<file path="config.mk">
export PLATFORM = ihp-sg13g2
export DESIGN_NAME = chess_turn_ctrl
export DESIGN_NICKNAME = d
export VERILOG_FILES = /design/src/rtl/chess_turn_ctrl.sv
export SDC_FILE = /design/constraint.sdc
export NUM_CORES = 1
export LEC_CHECK = 0
export ABC_CLOCK_PERIOD_IN_PS = 1700
export BUFFER_PORTS_ARGS = -buffer_cell sg13g2_buf_4
export CELL_PAD_IN_SITES_DETAIL_PLACEMENT = 0
export CELL_PAD_IN_SITES_GLOBAL_PLACEMENT = 1
export CORE_UTILIZATION = 43
export DETAILED_ROUTE_END_ITERATION = 8
export GPL_ROUTABILITY_DRIVEN = 1
export PLACE_DENSITY = 0.88
export SLEW_MARGIN = 10
export SYNTH_ARGS = -nofsm -noshare
export SYNTH_HDL_FRONTEND = slang
export SYNTH_SLANG_ARGS = --single-unit
</file>
<file path="constraint.sdc">
create_clock -name CLK -period 1.7 [get_ports CLK]
set_input_delay 0.17 -clock CLK [delete_from_list [all_inputs] [get_ports CLK]]
set_output_delay 0.17 -clock CLK [all_outputs]
set_load 0.005 [all_outputs]
</file>
<file path="src/rtl/chess_turn_ctrl.sv">
// Turn controller for a two-player chess clock: selects the running side, counts
// down on the 1 Hz tick, applies the per-move increment and flags time-outs.
module chess_turn_ctrl #(
  parameter int TIME_W    = 12,
  parameter int INIT_TIME = 300,
  parameter int INC       = 2
) (
  input  logic              CLK,
  input  logic              CLR,
  input  logic              TICK,
  input  logic              START,
  input  logic              BTN_A,
  input  logic              BTN_B,
  input  logic              PAUSE,
  output logic [TIME_W-1:0] TIME_A,
  output logic [TIME_W-1:0] TIME_B,
  output logic              ACTIVE_A,
  output logic              ACTIVE_B,
  output logic              FLAG_A,
  output logic              FLAG_B,
  output logic              PRE_CE,
  output logic              PRE_CLR
);

  typedef enum logic [2:0] {
    IDLE   = 3'd0,
    RUN_A  = 3'd1,
    RUN_B  = 3'd2,
    PAUSED = 3'd3,
    DONE   = 3'd4
  } state_t;

  localparam logic [TIME_W-1:0] INIT_V = TIME_W'(INIT_TIME);
  localparam logic [TIME_W-1:0] ONE_V  = TIME_W'(1);
  localparam logic [TIME_W+1:0] INC_V  = (TIME_W+2)'(INC);
  localparam logic [TIME_W+1:0] MAX_V  = {2'b00, {TIME_W{1'b1}}};

  state_t              state_r, state_nx_s;
  logic                resume_b_r, resume_b_nx_s;
  logic [TIME_W-1:0]   time_a_nx_s, time_b_nx_s;
  logic                flag_a_nx_s, flag_b_nx_s, pre_clr_nx_s;

  // Mover's time after handing over: minus a coincident tick, plus increment, saturating.
  function automatic logic [TIME_W-1:0] add_inc(input logic [TIME_W-1:0] t, input logic tick);
    logic [TIME_W+1:0] sum;
    sum = {2'b00, t} - {{(TIME_W+1){1'b0}}, tick} + INC_V;
    if (sum > MAX_V) return {TIME_W{1'b1}};
    else             return sum[TIME_W-1:0];
  endfunction

  // Next-state and next-output decode; first matching rule wins in each state.
  always_comb begin
    state_nx_s    = state_r;
    resume_b_nx_s = resume_b_r;
    time_a_nx_s   = TIME_A;
    time_b_nx_s   = TIME_B;
    flag_a_nx_s   = FLAG_A;
    flag_b_nx_s   = FLAG_B;
    pre_clr_nx_s  = 1'b0;
    case (state_r)
      IDLE: begin
        if (START) begin
          state_nx_s   = RUN_A;
          pre_clr_nx_s = ~PRE_CLR;
        end else begin
          state_nx_s = IDLE;
        end
      end
      RUN_A: begin
        if (PAUSE) begin
          state_nx_s    = PAUSED;
          resume_b_nx_s = 1'b0;
        end else if (TICK && (TIME_A == ONE_V)) begin
          time_a_nx_s = {TIME_W{1'b0}};
          flag_a_nx_s = 1'b1;
          state_nx_s  = DONE;
        end else if (BTN_A) begin
          time_a_nx_s  = add_inc(TIME_A, TICK);
          state_nx_s   = RUN_B;
          pre_clr_nx_s = ~PRE_CLR;
        end else if (TICK) begin
          time_a_nx_s = TIME_A - ONE_V;
        end else begin
          state_nx_s = RUN_A;
        end
      end
      RUN_B: begin
        if (PAUSE) begin
          state_nx_s    = PAUSED;
          resume_b_nx_s = 1'b1;
        end else if (TICK && (TIME_B == ONE_V)) begin
          time_b_nx_s = {TIME_W{1'b0}};
          flag_b_nx_s = 1'b1;
          state_nx_s  = DONE;
        end else if (BTN_B) begin
          time_b_nx_s  = add_inc(TIME_B, TICK);
          state_nx_s   = RUN_A;
          pre_clr_nx_s = ~PRE_CLR;
        end else if (TICK) begin
          time_b_nx_s = TIME_B - ONE_V;
        end else begin
          state_nx_s = RUN_B;
        end
      end
      PAUSED: begin
        if (START) begin
          state_nx_s  = IDLE;
          time_a_nx_s = INIT_V;
          time_b_nx_s = INIT_V;
          flag_a_nx_s = 1'b0;
          flag_b_nx_s = 1'b0;
        end else if (PAUSE) begin
          state_nx_s   = resume_b_r ? RUN_B : RUN_A;
          pre_clr_nx_s = ~PRE_CLR;
        end else begin
          state_nx_s = PAUSED;
        end
      end
      DONE: begin
        if (START) begin
          state_nx_s  = IDLE;
          time_a_nx_s = INIT_V;
          time_b_nx_s = INIT_V;
          flag_a_nx_s = 1'b0;
          flag_b_nx_s = 1'b0;
        end else begin
          state_nx_s = DONE;
        end
      end
      default: begin
        state_nx_s  = IDLE;
        time_a_nx_s = INIT_V;
        time_b_nx_s = INIT_V;
        flag_a_nx_s = 1'b0;
        flag_b_nx_s = 1'b0;
      end
    endcase
  end

  // State and registered outputs; CLR aborts everything asynchronously.
  always_ff @(posedge CLK or posedge CLR) begin
    if (CLR) begin
      state_r    <= IDLE;
      resume_b_r <= 1'b0;
      TIME_A     <= INIT_V;
      TIME_B     <= INIT_V;
      FLAG_A     <= 1'b0;
      FLAG_B     <= 1'b0;
      ACTIVE_A   <= 1'b0;
      ACTIVE_B   <= 1'b0;
      PRE_CE     <= 1'b0;
      PRE_CLR    <= 1'b0;
    end else begin
      state_r    <= state_nx_s;
      resume_b_r <= resume_b_nx_s;
      TIME_A     <= time_a_nx_s;
      TIME_B     <= time_b_nx_s;
      FLAG_A     <= flag_a_nx_s;
      FLAG_B     <= flag_b_nx_s;
      ACTIVE_A   <= (state_nx_s == RUN_A);
      ACTIVE_B   <= (state_nx_s == RUN_B);
      PRE_CE     <= (state_nx_s == RUN_A) || (state_nx_s == RUN_B);
      PRE_CLR    <= pre_clr_nx_s;
    end
  end

endmodule

</file>
Yosys cells after proc, flatten, opt, wreduce, memory -nomap -nowiden:

Index checks and enable logic that the tools add are counted.

* register bits after elaboration: 34
* input port bits: 7
* output and inout bits: 30
* word-level logic and storage cells: 98

* add/subtract/negate cells: 6
* order comparisons: 2
* equal/unequal tests: 17
* mux-type cells: 47
* bitwise logic cells: 3
* reductions and logical operators: 13

Operators with widths (number)
* 12-bit 2-to-1 mux: 11
* 12-bit case mux with 3 select lines: 2
* 13-bit by 3-bit adder with 14-bit output (second input constant): 2
* 14-bit by 12-bit > comparator with 1-bit output (second input constant): 2
* 3-bit 2-to-1 mux: 9
* 12-bit by 1-bit subtractor with 13-bit output: 2
* 12-bit by 1-bit equality test with 1-bit output (second input constant): 2
* 12-bit by 1-bit subtractor with 12-bit output (second input constant): 2
* 1-bit 2-to-1 mux: 17
* 4-bit AND reduction: 4
* 3-bit case mux with 5 select lines: 1
* 2-bit != test (second input constant): 6
* 3-bit by 2-bit equality test with 1-bit output (second input constant): 3
* 4-bit != test (second input constant): 2
* 3-bit by 1-bit equality test with 1-bit output (second input constant): 2
* 2-bit 2-to-1 mux: 3
* 1-bit case mux with 3 select lines: 2
* 2-bit OR reduction: 3
* 1-bit case mux with 4 select lines: 1
* 3-bit equality test (second input constant): 1
* 3-bit zero test: 1
* 1-bit NOT: 3
* 3-bit AND reduction: 1
* 1-bit logical AND: 2
* other kinds (4): 4

Logic depth before layout (Yosys ltp):

Gate-level depths: netlist of run 1.

* depth in word-level cells: 8
* depth in mapped cells: 8
* mapped depth without buffers: 6

Worst setup path after synthesis of run 1:

No wires, ideal clock.

* kind: flip-flop to flip-flop
* start: reg TIME_A[0]
* end: reg TIME_A[3]
* setup time: 0.127 ns
* data arrival time: 1.139 ns
* data required time: 1.573 ns
* setup slack: 0.434 ns
* stages on the path, launching flop included: 8
* path buffers: 1
* clock period less this slack: 1.266 ns
* cells stage by stage: dfrbpq_1 > nand2b_2 > nand4_1 > buf_4 > o21ai_1 > nor2_2 > a221oi_1 > a22oi_1

* longest elaborated chain between the ends: 8
* elaborated cells on any way between the ends: 14
* those cells by class: 3 x add/sub; 1 x order compare; 2 x eq/ne; 6 x mux; 2 x reduce/logical

Ends and longest elaborated chain
* start: declaration: line 15 `output logic [TIME_W-1:0] TIME_A,`
* start signal: assignment: line 156 `TIME_A <= time_a_nx_s;`
* 12-bit by 1-bit subtractor with 13-bit output: line 46 `sum = {2'b00, t} - {{(TIME_W+1){1'b0}}, tick} + INC_V;`
* 13-bit by 3-bit adder with 14-bit output: line 46
* 14-bit by 12-bit > comparator with 1-bit output: line 47 `if (sum > MAX_V) return {TIME_W{1'b1}};`
* 12-bit 2-to-1 mux: line 47
* 12-bit 2-to-1 mux: line 77 `end else if (BTN_A) begin`
* 12-bit 2-to-1 mux: line 73 `end else if (TICK && (TIME_A == ONE_V)) begin`
* 12-bit 2-to-1 mux: line 70 `if (PAUSE) begin`
* 12-bit case mux with 3 select lines: line 60 `case (state_r)`

Parallel ways exist; a longest one is shown, timed or not. The select of a mux whose other input is x is not followed.
A chain may end at the register's enable or synchronous reset.

Worst setup path after layout of run 1:

* start: reg TIME_A[1]
* end: reg TIME_A[3]

Same word-level chain as after synthesis.

==> impl_metrics.env, run 1 <==
export IMPL_synth_simple_area_share=0.379
export IMPL_n_fill_cell=713
export IMPL_diodes=0
export IMPL_path_common_cell="buf_1"
export IMPL_worstSkewPairLatency_ps=220
export IMPL_yosys_area_top_type="dfrbpq_1"
export IMPL_rsz0062_at_grt="no"
export IMPL_critPathKind="reg -> reg"
export IMPL_startpoint="TIME_A[1]$_DFFE_PP0P_"
export IMPL_clkTransAtPathRegs_ps=50
export IMPL_io_pin_count=37
export IMPL_status="finished, final reports clean"
export IMPL_r2r_end="TIME_A[3]$_DFFE_PP1P_"
export IMPL_synth_xor_area_share=0.0200
export IMPL_max_slew_margin=0.822
export IMPL_muxShareOfSynthArea=0
export IMPL_synth_top_area_frac=0.328
export IMPL_cts_root_buf="buf_4"
export IMPL_final_period_utilization=0.882
export IMPL_drc=0
export IMPL_power_switching_uw=1150
export IMPL_dp_cells=448
export IMPL_whs_ps=214
export IMPL_finalNonFillerCells=463
export IMPL_netlist_area_mm2=0.00508
export IMPL_hpwl_mm=8.45
export IMPL_tns_ps=0
export IMPL_cts_setup_buffers=0
export IMPL_grt_start_max_net_pins=9
export IMPL_pwr_share_seq=0.473
export IMPL_antenna_found_initial=0
export IMPL_regArea_mm2=0.00167
export IMPL_wl_per_cell_um=23.6
export IMPL_p_per_area_mw_per_mm2=585
export IMPL_drive_gt1_frac=0.125
export IMPL_slowest_stage="o21ai_1"
export IMPL_cp_num_buf_inv=2
export IMPL_ir_worst_vdd_mv=5.74
export IMPL_clockPowerShare=0.123
export IMPL_clock_skew_ps=8.92
export IMPL_drv_fanout=0
export IMPL_timing_fmax_mhz=667
export IMPL_cts_tree="built"
export IMPL_clock_path_buffers=2
export IMPL_synthTopCellsByArea="dfrbpq_1 33%, o21ai_1 8.4%, a21oi_1 6.6%"
export IMPL_globalRouteOverflowTotal=0
export IMPL_firstDrtPassIters=4
export IMPL_synth_seq_cells=34
export IMPL_syn_inst=400
export IMPL_die_w_um=144
export IMPL_grt_pass1_vias=3062
export IMPL_dr_wl_metal3_mm=5.43
export IMPL_ys_types=36
export IMPL_synth_seq_area_share=0.328
export IMPL_synth_compound_area_frac=0.205
export IMPL_setup_slack_ps=201
export IMPL_cts_made_buffers=9
export IMPL_routed_via_density=6.52
export IMPL_worstPathRequired_ps=1810
export IMPL_hold_class="in -> async"
export IMPL_drt_total_wl_mm=10.9
export IMPL_cp_start_kind="flop"
export IMPL_p_int_uw=2230
export IMPL_die_y_um=144
export IMPL_total_power_uw=3380
export IMPL_max_stage_delay_ps=340
export IMPL_yosys_warnings=1
export IMPL_power_frac_comb=0.404
export IMPL_multi_input_area_mm2=0.00307
export IMPL_top_layer="Metal5"
export IMPL_coreArea_mm2=0.0114
export IMPL_min_period_ps=1500
export IMPL_crit_end="TIME_A[3]$_DFFE_PP1P_"
export IMPL_wl_metal2_mm=4.97
export IMPL_crit_family="compound AO/OA/AOI/OAI gates"
export IMPL_cp_num_cells=7
export IMPL_hold_buffers=0
export IMPL_ff2ff_path_depth=7
export IMPL_port_buffers=36
export IMPL_post_cts_resized=0
export IMPL_endpoint_kind="flop"
export IMPL_syn_to_final_growth_pct=13.8
export IMPL_syn_avg_cell_area_um2=12.7
export IMPL_rrSetupSlack_ps=200
export IMPL_vias=3018
export IMPL_initial_core_util=0.445
export IMPL_metal4_length_um=486
export IMPL_p_leak_uw=0.374
export IMPL_drtIter0Drc=182
export IMPL_cap_viol_max_count=0
export IMPL_synth_fp_nets=407
export IMPL_crit_fanout=7
export IMPL_hold_viol=0
export IMPL_grt_pass1_wl_mm=17.9
export IMPL_grtUsageTotal=0.0758
export IMPL_critical_path_cell_chain="buf_1 -> nand4_1 -> buf_1 -> o21ai_1 -> nor2_2 -> a221oi_1 -> a22oi_1"
export IMPL_dp_slack_ps=247
export IMPL_finalSetupViolations=0
export IMPL_p_sw_frac=0.341
export IMPL_taps=0
export IMPL_routabilityCongestion=0.476
export IMPL_worst_pin_slew_ps=446
export IMPL_antenna_left=0
export IMPL_fp_dieArea_mm2=0.0207
export IMPL_report_final_slew_viol_count=0
export IMPL_rows=28
export IMPL_synth_comb_area_leader="simple AND/OR/NAND/NOR gates"
export IMPL_cts_max_level=3
export IMPL_clock_sinks=34
export IMPL_arrival_ps=1600
export IMPL_r2r_start="TIME_A[1]$_DFFE_PP0P_"
export IMPL_final_nets=466
## kinds of logic after synthesis
group,after synthesis
flops,34
simple gates,208
xor+xnor,7
buf+inv,44
compound gates,107
## per-layer routing
metal | track usage | vias to the layer above
Metal1 | - | 1554
Metal2 | 0.173 | 1375
Metal3 | 0.131 | 85
Metal4 | 0.00407 | 4
Metal5 | 0 | -
## state kept, by name, summed over array words and instances, names as in the netlist
register    count
state_r         3
ACTIVE_A        1
PRE_CLR         1
TIME_A         12
resume_b_r      1
PRE_CE          1
FLAG_B          1
FLAG_A          1
ACTIVE_B        1
TIME_B         12
## cell usage after synthesis
cell	number
or2_2	1
nand3_1	22
nor4_1	7
nor2_2	2
a21o_1	7
buf_4	5
buf_1	6
or4_1	3
dfrbpq_1	34
nand2_1	29
nor4_2	2
nor2b_1	10
o21ai_1	47
nand2b_1	22
nand4_1	9
inv_1	27
buf_2	3
nor2_1	36
a22oi_1	11
or3_1	6
nor2b_2	1
xnor2_1	3
nand2b_2	1
xor2_1	4
nor3_1	27
a21oi_1	37
or2_1	8
buf_8	2
inv_2	1
nor3_2	2
and2_1	10
nand2_2	1
and3_1	6
nand3b_1	2
or3_2	1
a221oi_1	5
## worst min-delay path by stage
stage                                        to  slack [ps]  cells past startpoint
final                     TIME_A[5]$_DFFE_PP1P_         210                      2
after global routing      TIME_A[5]$_DFFE_PP1P_         180                      2
after CTS                 TIME_A[5]$_DFFE_PP1P_         200                      2
after detailed placement      PRE_CLR$_DFF_PP0_         240                      1
after global placement        PRE_CLR$_DFF_PP0_         240                      1
after floorplan               PRE_CLR$_DFF_PP0_         240                      1
## power by group through the flow
stage               combinational, uW  sequential, uW  clock, uW
finish                           1370            1600        416
global route                     1520            1640        469
CTS                              1360            1600        434
detailed placement               1360            1610          0
global placement                 1350            1610          0
floorplan                         889            1570          0
## layout make-up
| class | count | share of cell area |
|---|---|---|
| timing repair buffer | 64 | 0.126 |
| inverter | 28 | 0.0267 |
| sequential | 34 | 0.288 |
| clock buffer | 9 | 0.0226 |
| clock inverter | 6 | 0.00565 |
| multi-input combinational | 322 | 0.531 |
## metrics by stage
stage          area, um^2   util
6_report             5780  0.506
3_5_place_dp         5620  0.492
4_1_cts              5780  0.506
2_1_floorplan        5080      -
5_1_grt              5780  0.506
3_3_place_gp         5620  0.492
## cells in the final DEF, fill, tap and decap left out, drive strengths merged, types with 5 or more instances in the layout
cell type	count
buf	73
o21ai	47
nor2	38
a21oi	37
dfrbpq	34
inv	34
nand2	30
nor3	29
nand2b	23
nand3	22
a22oi	11
nor2b	11
and2	10
nand4	9
or2	9
nor4	9
a21o	7
or3	7
and3	6
a221oi	5
Power figures use the tool's default switching activity.
==> run 2: changes to the inputs <==
--- a/config.mk
+++ b/config.mk
@@ -7,2 +7,3 @@
 export LEC_CHECK = 0
+export ABC_AREA = 0
 export ABC_CLOCK_PERIOD_IN_PS = 1700
@@ -15,2 +16,3 @@
 export PLACE_DENSITY = 0.88
+export SETUP_SLACK_MARGIN = 0.5
 export SLEW_MARGIN = 10
--- a/constraint.sdc
+++ b/constraint.sdc
@@ -3,2 +3,2 @@
 set_output_delay 0.17 -clock CLK [all_outputs]
-set_load 0.005 [all_outputs]
+set_load 0.02 [all_outputs]
==> impl_metrics.env, run 2 (synthesis gave the netlist of run 1 again) <==
export IMPL_finalSetupViolations=0
export IMPL_worstPathRequired_ps=1800
export IMPL_hold_viol=0
export IMPL_clock_skew_ps=10.4
export IMPL_cts_max_level=3
export IMPL_rows=28
export IMPL_n_fill_cell=604
export IMPL_report_final_slew_viol_count=0
export IMPL_taps=0
export IMPL_clock_path_buffers=2
export IMPL_p_sw_frac=0.369
export IMPL_timing_fmax_mhz=804
export IMPL_diodes=0
export IMPL_cp_start_kind="flop"
export IMPL_p_per_area_mw_per_mm2=578
export IMPL_endpoint_kind="flop"
export IMPL_status="finished, final reports clean"
export IMPL_firstDrtPassIters=5
export IMPL_final_period_utilization=0.732
export IMPL_drt_total_wl_mm=14.0
export IMPL_cts_made_buffers=9
export IMPL_hpwl_mm=8.97
export IMPL_ff2ff_path_depth=6
export IMPL_final_cell_mix="100 x buf_1, 53 x buf_4, 47 x o21ai_1"
export IMPL_coreArea_mm2=0.0114
export IMPL_wl_per_cell_um=24.3
export IMPL_die_y_um=144
export IMPL_grtUsageTotal=0.0856
export IMPL_max_slew_margin=0.899
export IMPL_finalNonFillerCells=575
export IMPL_cts_tree="built"
export IMPL_rsz0062_at_grt="yes"
export IMPL_mostFrequentLayoutCell="buf_1"
export IMPL_worstSkewPairLatency_ps=220
export IMPL_dp_cells=450
export IMPL_clockPowerShare=0.107
export IMPL_io_pin_count=37
export IMPL_critPathKind="reg -> reg"
export IMPL_ir_worst_vdd_mv=5.71
export IMPL_tns_ps=0
export IMPL_cap_viol_max_count=0
export IMPL_worst_pin_slew_ps=252
export IMPL_drive_gt1_frac=0.287
export IMPL_drtIter0Drc=395
export IMPL_min_period_ps=1240
export IMPL_arrival_ps=1340
export IMPL_hold_buffers=0
export IMPL_cts_root_buf="buf_4"
export IMPL_clock_sinks=34
export IMPL_drv_fanout=0
export IMPL_globalRouteOverflowTotal=0
export IMPL_hold_class="in -> reg"
export IMPL_die_w_um=144
export IMPL_p_int_uw=2580
export IMPL_total_power_uw=4080
export IMPL_final_nets=577
export IMPL_power_frac_comb=0.501
export IMPL_p_leak_uw=0.319
export IMPL_reg_top3="TIME_A x12, TIME_B x12, state_r x3"
export IMPL_whs_ps=172
export IMPL_drc=0
export IMPL_vias=3712
export IMPL_pwr_share_seq=0.393
export IMPL_fp_dieArea_mm2=0.0207
export IMPL_antenna_left=0
export IMPL_syn_to_final_growth_pct=39.1
export IMPL_port_buffers=36
export IMPL_crit_fanout=7
export IMPL_clkTransAtPathRegs_ps=50
export IMPL_antenna_found_initial=0
export IMPL_routabilityCongestion=0.472
export IMPL_grt_start_max_net_pins=9
export IMPL_power_switching_uw=1510
export IMPL_hold_depth=3
export IMPL_routed_via_density=6.46
export IMPL_initial_core_util=0.445
export IMPL_grt_pass1_wl_mm=20.3
export IMPL_grt_pass1_vias=3250
[run 2: layout make-up]
class                           count  area (um^2)  share of cell area
Inverter                           28          160              0.0226
Timing Repair Buffer              175         1720               0.243
Clock buffer                       10          138              0.0195
Sequential cell                    34         1700               0.241
Clock inverter                      6         32.7             0.00462
Multi-Input combinational cell    322         3310               0.469
[run 2: worst max-delay path, stage by stage (launching register included)]
cell      delay [ps]
dfrbpq_2         230
nand3b_1         150
nor3_1           220
a21oi_1          120
nor3_1           160
nor3_1            80
or3_1            150
[run 2: metal layers]
| metal | global-route usage | wire length, um | vias up |
|---|---|---|---|
| Metal2 | 0.217 | 6770 | 1692 |
| Metal3 | 0.135 | 5900 | 239 |
| Metal5 | 0 | 0 | - |
| Metal4 | 0 | 1300 | 0 |
| Metal1 | - | - | 1781 |
[run 2: path summary, 6_finish.rpt]
| path | start | endpoint | slack [ps] |
|---|---|---|---|
| max | TIME_A[2]$_DFFE_PP1P_ | TIME_A[6]$_DFFE_PP0P_ | 460 |
| min | PAUSE | resume_b_r$_DFFE_PP0P_ | 170 |
| max reg2reg | TIME_A[2]$_DFFE_PP1P_ | TIME_A[6]$_DFFE_PP0P_ | 460 |
| min reg2reg | PRE_CLR$_DFF_PP0_ | PRE_CLR$_DFF_PP0_ | 260 |
| max in group asynchronous | CLR | TIME_A[7]$_DFFE_PP0P_ | 1070 |
| min in group asynchronous | CLR | TIME_B[2]$_DFFE_PP1P_ | 300 |
[run 2: metrics by stage]
step / setup slack [ps] / util / area [um^2]
2_1_floorplan: 452 / - / 5130
3_3_place_gp: 314 / 0.497 / 5680
3_5_place_dp: 271 / 0.497 / 5680
4_1_cts: 480 / 0.560 / 6400
5_1_grt: 354 / 0.618 / 7070
6_report: 456 / 0.618 / 7070
[run 2: repair_timing]
item                                    4_1_cts  5_1_grt
pin swaps                                    21       49
setup buffers                                50       59
gates resized for setup                      39       55
endpoints found under the setup margin       30       31
[run 2: power groups by stage]
stage / clock (uW) / sequential (uW) / combinational (uW)
2_1_floorplan: 0 / 1670 / 926
3_3_place_gp: 0 / 1610 / 1490
3_5_place_dp: 0 / 1610 / 1510
4_1_cts: 437 / 1610 / 1690
5_1_grt: 479 / 1630 / 2220
6_report: 435 / 1600 / 2050
==> run 3: changes to the inputs <==
- ABC_CLOCK_PERIOD_IN_PS: 1700 -> 1000
- CORE_UTILIZATION: 43 -> 41
- clock period: 1.7 -> 1 ns (I/O delays scaled with it)
==> impl_metrics.env, run 3 (synthesis gave the netlist of run 1 again) <==
export IMPL_status="finished with violations"
export IMPL_violations="setup timing"
export IMPL_ir_worst_vdd_mv=12.3
export IMPL_crit_fanout=7
export IMPL_finalNonFillerCells=662
export IMPL_clock_skew_ps=14.1
export IMPL_port_buffers=36
export IMPL_finalSetupViolations=33
export IMPL_ff2ff_path_depth=10
export IMPL_clkTransAtPathRegs_ps=40
export IMPL_die_y_um=146
export IMPL_antenna_found_initial=0
export IMPL_timing_fmax_mhz=777
export IMPL_cts_made_buffers=9
export IMPL_finalInstanceArea_mm2=0.00905
export IMPL_p_per_area_mw_per_mm2=985
export IMPL_rrSetupSlack_ps=-290
export IMPL_taps=0
export IMPL_fp_dieArea_mm2=0.0214
export IMPL_coreArea_mm2=0.0122
export IMPL_cts_root_buf="buf_4"
export IMPL_grtUsageTotal=0.102
export IMPL_rows=29
export IMPL_grt_start_max_net_pins=9
export IMPL_endpoint_kind="flop"
export IMPL_total_power_uw=8920
export IMPL_routabilityCongestion=0.482
export IMPL_drt_total_wl_mm=18.5
export IMPL_drc=0
export IMPL_n_fill_cell=475
export IMPL_hold_viol=0
export IMPL_initial_core_util=0.418
export IMPL_dp_slack_ps=-208
export IMPL_r2r_start="state_r[2]$_DFF_PP0_"
export IMPL_dp_cells=585
export IMPL_metal4_length_mm=2.41
export IMPL_mostFrequentLayoutCell="buf_1"
export IMPL_clock_sinks=34
export IMPL_setup_slack_ps=-287
export IMPL_wl_per_cell_um=28.0
export IMPL_final_nets=665
export IMPL_routed_via_density=6.54
export IMPL_worstSkewPairLatency_ps=240
export IMPL_vias=4330
export IMPL_final_cell_mix="143 x buf_1, 47 x o21ai_1, 44 x buf_2"
export IMPL_cp_start_kind="flop"
export IMPL_wl_metal2_mm=9.18
export IMPL_rsz0062_at_grt="yes"
export IMPL_firstDrtPassIters=4
export IMPL_drv_fanout=0
export IMPL_grt_pass1_vias=3803
export IMPL_final_period_utilization=1.29
export IMPL_antenna_left=0
export IMPL_die_w_um=146
export IMPL_hold_class="in -> async"
export IMPL_placed_area_mm2=0.00688
export IMPL_cap_viol_max_count=0
export IMPL_cts_tree="built"
export IMPL_hpwl_mm=10.7
export IMPL_grt_pass1_wl_mm=24.9
export IMPL_critPathKind="reg -> reg"
export IMPL_globalRouteOverflowTotal=0
export IMPL_worstPathRequired_ps=1100
export IMPL_drtIter0Drc=606
export IMPL_syn_to_final_growth_pct=78.1
export IMPL_drive_gt1_frac=0.360
export IMPL_max_slew_margin=0.905
export IMPL_report_final_slew_viol_count=0
export IMPL_reg_top3="TIME_A x12, TIME_B x12, state_r x3"
export IMPL_diodes=0
export IMPL_worst_pin_slew_ps=239
export IMPL_cts_max_level=3
export IMPL_p_leak_uw=0.303
export IMPL_io_pin_count=37
export IMPL_min_period_ps=1290
export IMPL_hold_buffers=0
export IMPL_dr_wl_metal3_mm=6.88
export IMPL_clock_path_buffers=2
export IMPL_arrival_ps=1390
export IMPL_r2r_end="TIME_B[11]$_DFFE_PP0P_"
==> run 3: through the flow <==
stage / utilization / setup TNS, ps / hold slack (ps)
2_1_floorplan: - / -2850 / 275
3_3_place_gp: 0.566 / -3190 / 246
3_5_place_dp: 0.566 / -4140 / 264
4_1_cts: 0.679 / -3630 / 85.5
5_1_grt: 0.745 / -8450 / 79.0
6_report: 0.745 / -6490 / 96.2
==> run 3: what timing repair did <==
action,4_1_cts,5_1_grt
setup buffers,36,26
gates resized for setup,130,81
endpoints found under the setup margin,64,64
hold endpoints to repair,0,0
pin swaps,35,55
==> run 3: worst max-delay path, stage by stage, from the launching register on <==
cell	delay [ps]
dfrbpq_2	190
buf_2	80
nor2_2	60
nand2_2	70
buf_2	90
nor4_2	180
buf_4	170
buf_1	80
buf_1	70
nand2_1	80
a22oi_1	100
==> run 3: where the power goes <==
part / switching, uW / internal, uW
combinational: 2430 / 2970
sequential: 302 / 2480
clock: 388 / 348
total: 3120 / 5800
==> run 3: layout make-up <==
cell class | count | area [um^2] | area share
Clock buffer | 9 | 131 | 0.0144
Clock inverter | 6 | 32.7 | 0.00361
Sequential cell | 34 | 1720 | 0.190
Timing Repair Buffer | 263 | 3560 | 0.393
Multi-Input combinational cell | 322 | 3370 | 0.372
Inverter | 28 | 236 | 0.0261
==> run 3: how the worst max path moves through the flow <==
stage,startpoint,end,slack [ps],cells past startpoint
final,state_r[2]$_DFF_PP0_,TIME_B[11]$_DFFE_PP0P_,-290,10
after global routing,state_r[2]$_DFF_PP0_,TIME_B[11]$_DFFE_PP0P_,-360,10
after CTS,TIME_B[4]$_DFFE_PP0P_,PRE_CE$_DFF_PP0_,-170,6
after detailed placement,START,TIME_A[5]$_DFFE_PP1P_,-210,9
after global placement,TIME_A[0]$_DFFE_PP0P_,TIME_A[0]$_DFFE_PP0P_,-170,6
after floorplan,TIME_A[0]$_DFFE_PP0P_,TIME_A[3]$_DFFE_PP1P_,-250,7
==> run 3: metal layers <==
| metal | share of wire | global-route usage | vias up |
|---|---|---|---|
| Metal2 | 0.50 | 0.279 | 1993 |
| Metal1 | - | - | 1969 |
| Metal5 | 0.0033 | 0 | - |
| Metal4 | 0.13 | 0.00907 | 16 |
| Metal3 | 0.37 | 0.139 | 352 |
